===== config.mk =====
export PLATFORM = asap7
export DESIGN_NAME = gates_tester
export DESIGN_NICKNAME = d
export VERILOG_FILES = /design/src/rtl/gates_tester.sv
export SDC_FILE = /design/constraint.sdc
export NUM_CORES = 1
export LEC_CHECK = 0
export BUFFER_PORTS_ARGS = -buffer_cell BUFx2_ASAP7_75t_R
export CORE_MARGIN = 3
export CORE_UTILIZATION = 59
export CORNER = WC
export CTS_BUF_LIST = BUFx4_ASAP7_75t_R BUFx8_ASAP7_75t_R
export DETAILED_ROUTE_END_ITERATION = 8
export HOLD_SLACK_MARGIN = 6.0
export PLACE_DENSITY_LB_ADDON = 0.12
export SLEW_MARGIN = 20
export SYNTH_ARGS = -nofsm -noshare
export SYNTH_HDL_FRONTEND = slang
export SYNTH_SLANG_ARGS = --single-unit

===== constraint.sdc =====
# times in ps, capacitances in fF
create_clock -name clk_i -period 550 [get_ports clk_i]
set_input_delay 165 -clock clk_i [delete_from_list [all_inputs] [get_ports clk_i]]
set_output_delay 165 -clock clk_i [all_outputs]
set_load 5 [all_outputs]

===== src/rtl/gates_tester.sv =====
// gates_tester: walks all (a,b,ctrl) vectors into a gate block and checks its 12 outputs; GATES_TESTER_FIRST_FAIL_EN adds first_fail_vec_o
module gates_tester #(
    parameter int SETTLE_CYCLES = 2,
    parameter int LOOPS         = 1,
    parameter int ERR_CNT_W     = 4
) (
    input  logic                 clk_i,
    input  logic                 rst_i,
    input  logic                 start_i,
    input  logic [11:0]          obs_i,
    output logic                 a_o,
    output logic                 b_o,
    output logic                 ctrl_o,
    output logic                 busy_o,
    output logic                 done_o,
    output logic                 pass_o,
    output logic [ERR_CNT_W-1:0] err_cnt_o,
    output logic [11:0]          fail_mask_o
`ifdef GATES_TESTER_FIRST_FAIL_EN
    ,
    output logic [3:0]           first_fail_vec_o
`endif
);
    typedef enum logic [1:0] {IDLE, SETTLE, SAMPLE, DONE} state_t;
    state_t                 state_q;
    logic [2:0]             vec_q;
    logic [7:0]             loop_q;
    logic [3:0]             cnt_q;
    logic                   busy_q, done_q, pass_q;
    logic [ERR_CNT_W-1:0]   err_q, err_d;
    logic [11:0]            mask_q, exp_v, en, mm;
    logic                   a, b, c;
`ifdef GATES_TESTER_FIRST_FAIL_EN
    logic [3:0]             ff_q;
    assign first_fail_vec_o = ff_q;
`endif
    assign {a, b, c} = vec_q;
    assign {a_o, b_o, ctrl_o} = vec_q;
    assign busy_o = busy_q;
    assign done_o = done_q;
    assign pass_o = pass_q;
    assign err_cnt_o = err_q;
    assign fail_mask_o = mask_q;
    always_comb begin
        exp_v = {~a, a, ~a, a, a, ~a, ~(a ^ b), ~(a | b), ~(a & b), a ^ b, a | b, a & b};
        en = {c, c, ~c, ~c, 8'hFF};
        mm = '0;
        for (int k = 0; k < 12; k++) mm[k] = en[k] && (obs_i[k] !== exp_v[k]);
        err_d = (|mm && err_q != '1) ? err_q + 1'b1 : err_q;
    end
    always_ff @(posedge clk_i) begin
        if (rst_i) begin
            state_q <= IDLE;
            vec_q   <= '0;
            loop_q  <= '0;
            cnt_q   <= '0;
            busy_q  <= 1'b0;
            done_q  <= 1'b0;
            pass_q  <= 1'b0;
            err_q   <= '0;
            mask_q  <= '0;
`ifdef GATES_TESTER_FIRST_FAIL_EN
            ff_q    <= '0;
`endif
        end else begin
            done_q <= 1'b0;
            case (state_q)
                IDLE: if (start_i) begin
                    vec_q   <= '0;
                    loop_q  <= '0;
                    cnt_q   <= '0;
                    err_q   <= '0;
                    mask_q  <= '0;
                    pass_q  <= 1'b0;
                    busy_q  <= 1'b1;
                    state_q <= SETTLE;
`ifdef GATES_TESTER_FIRST_FAIL_EN
                    ff_q    <= '0;
`endif
                end
                SETTLE: begin
                    cnt_q   <= (cnt_q == 4'(SETTLE_CYCLES - 1)) ? 4'd0 : cnt_q + 4'd1;
                    state_q <= (cnt_q == 4'(SETTLE_CYCLES - 1)) ? SAMPLE : SETTLE;
                end
                SAMPLE: begin
                    err_q  <= err_d;
                    mask_q <= mask_q | mm;
`ifdef GATES_TESTER_FIRST_FAIL_EN
                    if (|mm && !ff_q[3]) ff_q <= {1'b1, vec_q};
`endif
                    if (vec_q == 3'd7 && loop_q == 8'(LOOPS - 1)) begin
                        state_q <= DONE;
                        done_q  <= 1'b1;
                        busy_q  <= 1'b0;
                        pass_q  <= (err_d == '0);
                    end else begin
                        vec_q   <= vec_q + 3'd1;
                        loop_q  <= loop_q + 8'(vec_q == 3'd7);
                        state_q <= SETTLE;
                    end
                end
                DONE: state_q <= IDLE;
            endcase
        end
    end
endmodule


==> impl_metrics.ini, run 1 <==
[run_status]
status = finished, final reports clean

[detailed_routing]
wl_per_cell_um = 1.84
drt_iter0_markers = 60
drtAntennaViolNets = 0
routed_wirelength_um = 610
viasPerCell = 6.51
drt_first_pass_iters = 4
vias = 2162
drc_errors = 0

[cts]
tritoncts = done
clk_latency_ps = 80
root_buffer = BUFx4
cts_buffers = 5
htree_levels = 2
cts.clk_slew.worst_paths_ps = 34
cts.sinks = 36
cts_hold_buf = 0
cts_setup_buffers = 0
postCtsResizedCells = 0
clock_path_buffers = 2

[floorplan]
design.core.area_um2 = 47.7
start_util_pct = 62.8
dieWidth_um = 13.1
die_area_um2 = 172
io_pins = 37
rows = 25
die_h_um = 13.1

[cells_and_area]
area_growth_pct = 13.9
antennaDiodeCount = 0
layout_commonest_cell = BUFx2
fin_area_um2 = 34.2
nets = 296
utilization_pct = 71.6
drive_above_1_share_pct = 38.3
final_cell_mix = BUFx2 (43), INVx1 (40), DFFHQNx1 (36)

[timing]
period_share_pct = 89.0
min_period_ps = 490
maxSlewViolCount = 0
finalSetupTns_ps = 0
max_slew_margin_pct = 53.6
hold_violations = 0
setup_viol = 0
tightest_slew_ps = 148
final.setup_skew_ps = 5.39
fmax_ghz = 2.04
rsz0062_at_grt = no

[critical_path]
reg2reg_slack_ps = 60
timing.rr.end = err_cnt_o[2]
worst_ep_arrival_time_ps = 549
crit_type = register to register
reg2reg_depth = 7
critPathMaxFanout = 11
cp.required_ps = 609
crit_path_start = vec_q[2]
r2r_start = vec_q[2]
endpoint_kind = register
startpoint_type = register
endpoint = err_cnt_o[2]

[power]
pwr-share-clk_pct = 33.7
switchingPower_mw = 0.0289
peakVddDrop_uv = 1070
powerDensity_nw_per_um2 = 3390
p_seq_share_pct = 54.1
comb_power_share_pct = 12.2
power.leakage_nw = 448
p_int_mw = 0.0865
switching_share_pct = 24.9

[global_routing]
grt_overflow = 0
grt_pass1_vias = 1980
track_usage_pct = 4.21
grt_max_degree = 15
grt_pass1_wl_um = 954

[placed_design]
gp_congestion = 0.556
io_buffers = 36
dp_hpwl_um = 483
dpl_cell_area_um2 = 33.4

[yosys]
synth_top_area_share_pct = 35.0
netlist_area_um2 = 30.0
yosysWarnings = 1
yosysSeqAreaShare_pct = 35.0
synth_nets = 262
synth.largest_area_cell = DFFHQNx1
synth_cell_type_count = 29
ys_seq_elements = 36
syn_avg_cell_area_um2 = 0.121
synth_area_leaders = DFFHQNx1 (35%), OA21x2 (6.5%), OR3x1 (6.4%)
synth_cells = 247

[worst_hold_path]
holdCritStartpoint = fail_mask_o[0]
hp-class = register to register

[job]
cap_violations = 0
## how the worst min path moves through the flow
stage | endpoint | slack, ps | cells after the start
floorplan | cnt_q[2] | 92 | 1
global placement | fail_mask_o[1] | 94 | 2
detailed placement | fail_mask_o[0] | 94 | 2
CTS | fail_mask_o[0] | 95 | 2
global route | fail_mask_o[0] | 100 | 2
finish | fail_mask_o[0] | 95 | 2
## registers in the layout, summed over array words and instances (netlist names)
signal / flops
fail_mask_o: 12
loop_q: 8
cnt_q: 4
err_cnt_o: 4
vec_q: 3
state_q: 2
busy_o: 1
done_o: 1
pass_o: 1
## final cells by class
class,count,area [um^2]
Clock inverter,2,0.117
Tap cell,50,1.46
Clock buffer,6,0.685
Fill cell,274,13.6
Sequential cell,36,10.5
Multi-Input combinational cell,151,16.3
Timing Repair Buffer,44,3.22
Inverter,43,1.92
## cell usage after synthesis
master and instances:
OA21x2 19, AND2x2 5, AO21x1 8, AOI211x1 3, AO32x1 8, BUFx4f 1, NOR2x1 14, AO222x2 1
BUFx3 2, OR4x1 5, OR2x2 4, INVx2 3, INVx1 40, XOR2x2 9, NOR2x2 1, OR3x1 22
OAI21x1 4, OA211x2 6, AND3x1 7, AOI21x1 6, BUFx2 14, OAI22x1 1, XNOR2x2 8, DFFHQNx1 36
AND4x1 7, AND5x1 1, OR5x1 3, NAND2x1 8, XNOR2x1 1
## per-stage QoR
step	std cells	hold slack (ps)	power, mW	setup slack [ps]
detailed placement	324	94.4	0.0792	22.8
global route	332	99.6	0.119	45.9
global placement	324	93.9	0.0792	25.6
finish	332	94.6	0.116	60.4
CTS	332	94.8	0.116	62.5
floorplan	247	91.8	0.0760	48.7
## power groups by stage
stage	Sequential (mW)	Combinational (mW)	Clock (mW)
floorplan	0.0646	0.0114	0
global placement	0.0651	0.0141	0
detailed placement	0.0651	0.0141	0
CTS	0.0627	0.0141	0.0395
global route	0.0627	0.0147	0.0415
finish	0.0627	0.0141	0.0390
## worst max-delay path: stages (launching register included)
cell and delay, ps:
DFFHQNx1 90, BUFx3 54, XNOR2x2 64, AO222x2 61, OR4x1 69, NOR2x1 40
OR5x1 46, AND4x1 44
## cells by family after synthesis
| group | count (synthesis) | synth area share [%] |
|---|---|---|
| buffers and inverters | 60 | 10.8 |
| and+or+nand+nor | 77 | 23.6 |
| DFF | 36 | 35.0 |
| xor gates and xnor gates | 18 | 9.67 |
| AOI/OAI and AO/OA | 56 | 20.9 |
## per-layer routing
layer / vias to the layer above / wire length (um) / part of all wire [%] / track usage [%]
M2: 1126 / 242 / 40 / 8.69
M4: 32 / 61 / 10 / 2.52
M1: 896 / - / - / -
M5: 0 / 40 / 6.6 / 1.94
M7: - / 0 / 0 / 0
M6: 0 / 0 / 0 / 0
M3: 108 / 265 / 43 / 7.47
Note: power is estimated with default switching activity, not from simulation.
==> run 2, diff against run 1 <==
--- a/config.mk
+++ b/config.mk
@@ -6,7 +6,6 @@
 export NUM_CORES = 1
 export LEC_CHECK = 0
 export BUFFER_PORTS_ARGS = -buffer_cell BUFx2_ASAP7_75t_R
-export CORE_MARGIN = 3
 export CORE_UTILIZATION = 59
 export CORNER = WC
 export CTS_BUF_LIST = BUFx4_ASAP7_75t_R BUFx8_ASAP7_75t_R
==> run 2 against run 1 <==
Against the previous run:
- register-to-register slack improved by 7 ps
- clock skew shrank 0.069 ps
- sequential power hardly changed
- final cell count up 0.60%
- clock power shrank 7.4%
==> impl_metrics.ini, run 2 (synthesis results as in run 1) <==
[cts]
clk_latency_ps = 80
tritoncts = done
cts_hold_buf = 0
cts.clk_slew.worst_paths_ps = 34
root_buffer = BUFx4
htree_levels = 2
cts_buffers = 5
cts_setup_buffers = 0
cts.sinks = 36
clock_path_buffers = 2
postCtsResizedCells = 0

[critical_path]
startpoint_type = register
slowest_delay_ps = 101
cp_cell_sequence = BUFx2 -> INVx1 -> BUFx2
crit_slowest_cell = DFFHQNx1
critPathTopFamily = buffers and inverters
crit_type = register to primary output
crit_top_cell = BUFx2
endpoint = b_o
critPathMaxFanout = 7
timing.rr.end = loop_q[7]
path_buf_inv = 3
reg2reg_depth = 7
reg2reg_slack_ps = 68
worst_ep_arrival_time_ps = 322
crit_path_start = vec_q[1]
worstSetupPathDepth = 3
endpoint_kind = primary output
cp.required_ps = 385
r2r_start = vec_q[1]

[global_routing]
grt_overflow = 0
grt_pass1_vias = 2011
grt_max_degree = 16
grt_pass1_wl_um = 865
track_usage_pct = 7.87

[detailed_routing]
viasPerCell = 6.60
vias = 2203
routed-wl-m3_um = 245
drt-m2-wl_um = 211
wl_m4_um = 47
drt_first_pass_iters = 3
drt_iter0_markers = 42
wl_per_cell_um = 1.58
drtAntennaViolNets = 0
routed_wirelength_um = 527
drc_errors = 0

[timing]
min_period_ps = 487
tightest_slew_ps = 147
setup_viol = 0
final.setup_skew_ps = 5.32
rsz0062_at_grt = no
maxSlewViolCount = 0
period_share_pct = 88.6
fmax_ghz = 2.05
finalSetupTns_ps = 0
hold_violations = 0
max_slew_margin_pct = 54.1

[cells_and_area]
largest_reg_flops = 12
fillers = 293
area_growth_pct = 14.0
drive_above_1_share_pct = 38.3
nets = 296
final_cell_mix = BUFx2 (43), INVx1 (40), DFFHQNx1 (36)
utilization_pct = 68.9
layout_commonest_cell = BUFx2
multi_input_area_um2 = 16.3
regArea_um2 = 10.5
antennaDiodeCount = 0

[floorplan]
rows = 26
design.core.area_um2 = 49.7
dieWidth_um = 9.13
start_util_pct = 60.4
die_h_um = 9.13
io_pins = 37
die_area_um2 = 83.4

[placed_design]
dp_hpwl_um = 408
gp_congestion = 0.536
io_buffers = 36

[power]
powerDensity_nw_per_um2 = 3300
peakVddDrop_uv = 1180
power.leakage_nw = 449

[run_status]
status = finished, final reports clean

[job]
cap_violations = 0

[worst_hold_path]
hp-class = register to register
[run 2: worst min path at each step]
| stage | startpoint | end | cells past startpoint |
|---|---|---|---|
| 2_1_floorplan | cnt_q[2] | cnt_q[2] | 1 |
| 3_5_place_dp | fail_mask_o[9] | fail_mask_o[9] | 2 |
| 4_1_cts | fail_mask_o[9] | fail_mask_o[9] | 2 |
| 5_1_grt | fail_mask_o[10] | fail_mask_o[10] | 2 |
| 6_report | fail_mask_o[9] | fail_mask_o[9] | 2 |
| 3_3_place_gp | fail_mask_o[10] | fail_mask_o[10] | 2 |
[run 2: worst min-delay path, delay by kind of cell, from the launching register on]
| kind | cells | cell delay, ps |
|---|---|---|
| compound gates | 1 | 29 |
| buf+inv | 1 | 14 |
| flops | 1 | 75 |
[run 2: through the flow]
step	std cells	total power [mW]	cell area, um^2	setup WS (ps)	hold slack [ps]
5_1_grt	334	0.116	34.2	52.6	99.6
2_1_floorplan	247	0.0760	30.0	48.7	91.8
6_report	334	0.113	34.2	63.0	94.6
3_3_place_gp	326	0.0791	33.5	30.9	94.2
3_5_place_dp	326	0.0792	33.5	27.9	94.6
4_1_cts	334	0.113	34.2	61.0	95.1
[run 2: layout make-up]
type                       count  share of cell area (%)
timing repair buffer          44                    9.59
inverter                      43                    5.62
clock inverter                 3                   0.639
multi-input combinational    151                    47.6
sequential                    36                    30.7
tap                           52                    4.43
clock buffer                   5                    1.49
[run 2: layer usage]
| layer | share of wire, % | global-route usage [%] | up-vias |
|---|---|---|---|
| M1 | - | - | 897 |
| M2 | 40 | 17.5 | 1138 |
| M3 | 46 | 14.9 | 139 |
| M4 | 8.9 | 2.97 | 29 |
| M5 | 4.4 | 3.15 | 0 |
| M6 | 0 | 0 | 0 |
| M7 | 0 | 0 | - |
[run 2: power breakdown]
group | total [mW] | switching [mW] | internal (mW)
Clock | 0.0361 | 0.0214 | 0.0147
Combinational | 0.0141 | 0.00739 | 0.00640
Sequential | 0.0626 | 0.000800 | 0.0617
Total | 0.113 | 0.0296 | 0.0828
==> run 3, diff against run 2 <==
--- a/config.mk
+++ b/config.mk
@@ -6,7 +6,7 @@
 export NUM_CORES = 1
 export LEC_CHECK = 0
 export BUFFER_PORTS_ARGS = -buffer_cell BUFx2_ASAP7_75t_R
-export CORE_UTILIZATION = 59
+export CORE_UTILIZATION = 35
 export CORNER = WC
 export CTS_BUF_LIST = BUFx4_ASAP7_75t_R BUFx8_ASAP7_75t_R
 export DETAILED_ROUTE_END_ITERATION = 8
==> run 3 against run 2 <==
Against the previous run:
- sequential power hardly changed
- cell area is 2.5% higher
- flip-flop and latch count stayed put
- via count is 1.0% lower
- critical endpoint is now loop_q[7]
- highest routed layer unchanged
==> impl_metrics.ini, run 3 (synthesis results as in run 1) <==
[detailed_routing]
drt_iter0_markers = 67
vias = 2180
routed_wirelength_um = 574
drtAntennaViolNets = 0
wl_per_cell_um = 1.63
drt_first_pass_iters = 3
viasPerCell = 6.18
drc_errors = 0

[cells_and_area]
antennaDiodeCount = 0
area_growth_pct = 16.9
multi_input_area_um2 = 16.3
utilization_pct = 42.9
regArea_um2 = 10.5
fillers = 447
drive_above_1_share_pct = 39.4
largest_reg_flops = 12
nets = 301
final_cell_mix = BUFx2 (48), INVx1 (40), DFFHQNx1 (36)
layout_commonest_cell = BUFx2

[cts]
htree_levels = 2
cts.sinks = 36
clk_latency_ps = 81
cts_hold_buf = 0
tritoncts = done
cts.clk_slew.worst_paths_ps = 33
postCtsResizedCells = 0
cts_buffers = 5
cts_setup_buffers = 0
root_buffer = BUFx4
clock_path_buffers = 2

[critical_path]
reg2reg_depth = 7
crit_top_cell = OR3x1
slowest_delay_ps = 129
cp_cell_sequence = OR3x1 -> OR4x1 -> OR2x2 -> OR3x1 -> OR3x1 -> XNOR2x1 -> NOR2x2
r2r_start = vec_q[2]
reg2reg_slack_ps = 30
crit_type = register to register
crit_slowest_cell = DFFHQNx1
startpoint_type = register
worst_ep_arrival_time_ps = 583
critPathMaxFanout = 9
cp.required_ps = 613
endpoint_kind = register
timing.rr.end = loop_q[7]

[global_routing]
grt_pass1_wl_um = 922
grt_overflow = 0
grt_pass1_vias = 2014
grt_max_degree = 15
track_usage_pct = 5.74

[timing]
finalSetupTns_ps = 0
setup_viol = 0
min_period_ps = 520
fmax_ghz = 1.92
hold_violations = 0
tightest_slew_ps = 161
maxSlewViolCount = 0
final.setup_skew_ps = 5.70
whs_ps = 95.0
rsz0062_at_grt = no
period_share_pct = 94.5
max_slew_margin_pct = 49.8

[placed_design]
dp_hpwl_um = 441
gp_congestion = 0.501
io_buffers = 36

[floorplan]
io_pins = 37
dieWidth_um = 11.3
start_util_pct = 36.7
rows = 33
die_area_um2 = 127
design.core.area_um2 = 81.8
die_h_um = 11.3

[worst_hold_path]
hp-class = register to register
holdCritStartpoint = fail_mask_o[1]
hold_depth = 2
holdPathEnd = fail_mask_o[1]

[power]
peakVddDrop_uv = 1150
power.leakage_nw = 458
powerDensity_nw_per_um2 = 3320

[run_status]
status = finished, final reports clean

[job]
cap_violations = 0
==> run 3: changes by cell type in the layout (fill, tap and decap cells not counted), sizes merged <==
cell  previous run  this run
BUF             49        55
INV             46        45
==> run 3: area by class of cell <==
cell class / count / share of cell area, %
Multi-Input combinational cell: 151 / 46.4
Sequential cell: 36 / 29.9
Timing Repair Buffer: 49 / 10.4
Inverter: 43 / 5.49
Tap cell: 66 / 5.49
Clock buffer: 6 / 1.95
Clock inverter: 2 / 0.333
==> run 3: how the worst max path moves through the flow <==
stage / slack (ps) / to / startpoint
after floorplan: 49 / err_cnt_o[2] / obs_i[8]
after global placement: 21 / err_cnt_o[2] / obs_i[2]
after detailed placement: 21 / err_cnt_o[2] / obs_i[8]
after CTS: 29 / loop_q[7] / vec_q[2]
after global routing: 14 / loop_q[7] / vec_q[2]
final: 30 / loop_q[7] / vec_q[2]
==> run 3: critical path, delay by kind of cell (launching register included) <==
family                    cells  cell delay (ps)
and+or+nand+nor               6              333
DFF                           1              129
xor gates and xnor gates      1               40
==> run 3: where the power goes <==
group | internal [mW] | total (mW) | switching [mW] | leakage (nW)
Combinational | 0.00658 | 0.0145 | 0.00753 | 354
Clock | 0.0184 | 0.0394 | 0.0210 | 13.0
Sequential | 0.0617 | 0.0626 | 0.000766 | 91.1
==> run 3: per-layer routing <==
metal	track usage, %	up-vias	wire (um)
M6	0	0	0
M1	-	907	-
M3	10.1	97	250
M4	2.29	29	49
M5	1.74	0	23
M2	14.0	1147	251
M7	0	-	0
==> run 3: through the flow <==
step                worst slack [ps]  power, mW  area, um^2  std cells
finish                          30.1      0.116        35.1        353
global route                    14.4      0.120        35.1        353
CTS                             28.7      0.117        35.1        353
detailed placement              20.7     0.0796        34.3        345
global placement                21.2     0.0797        34.3        345
floorplan                       48.7     0.0760        30.0        247
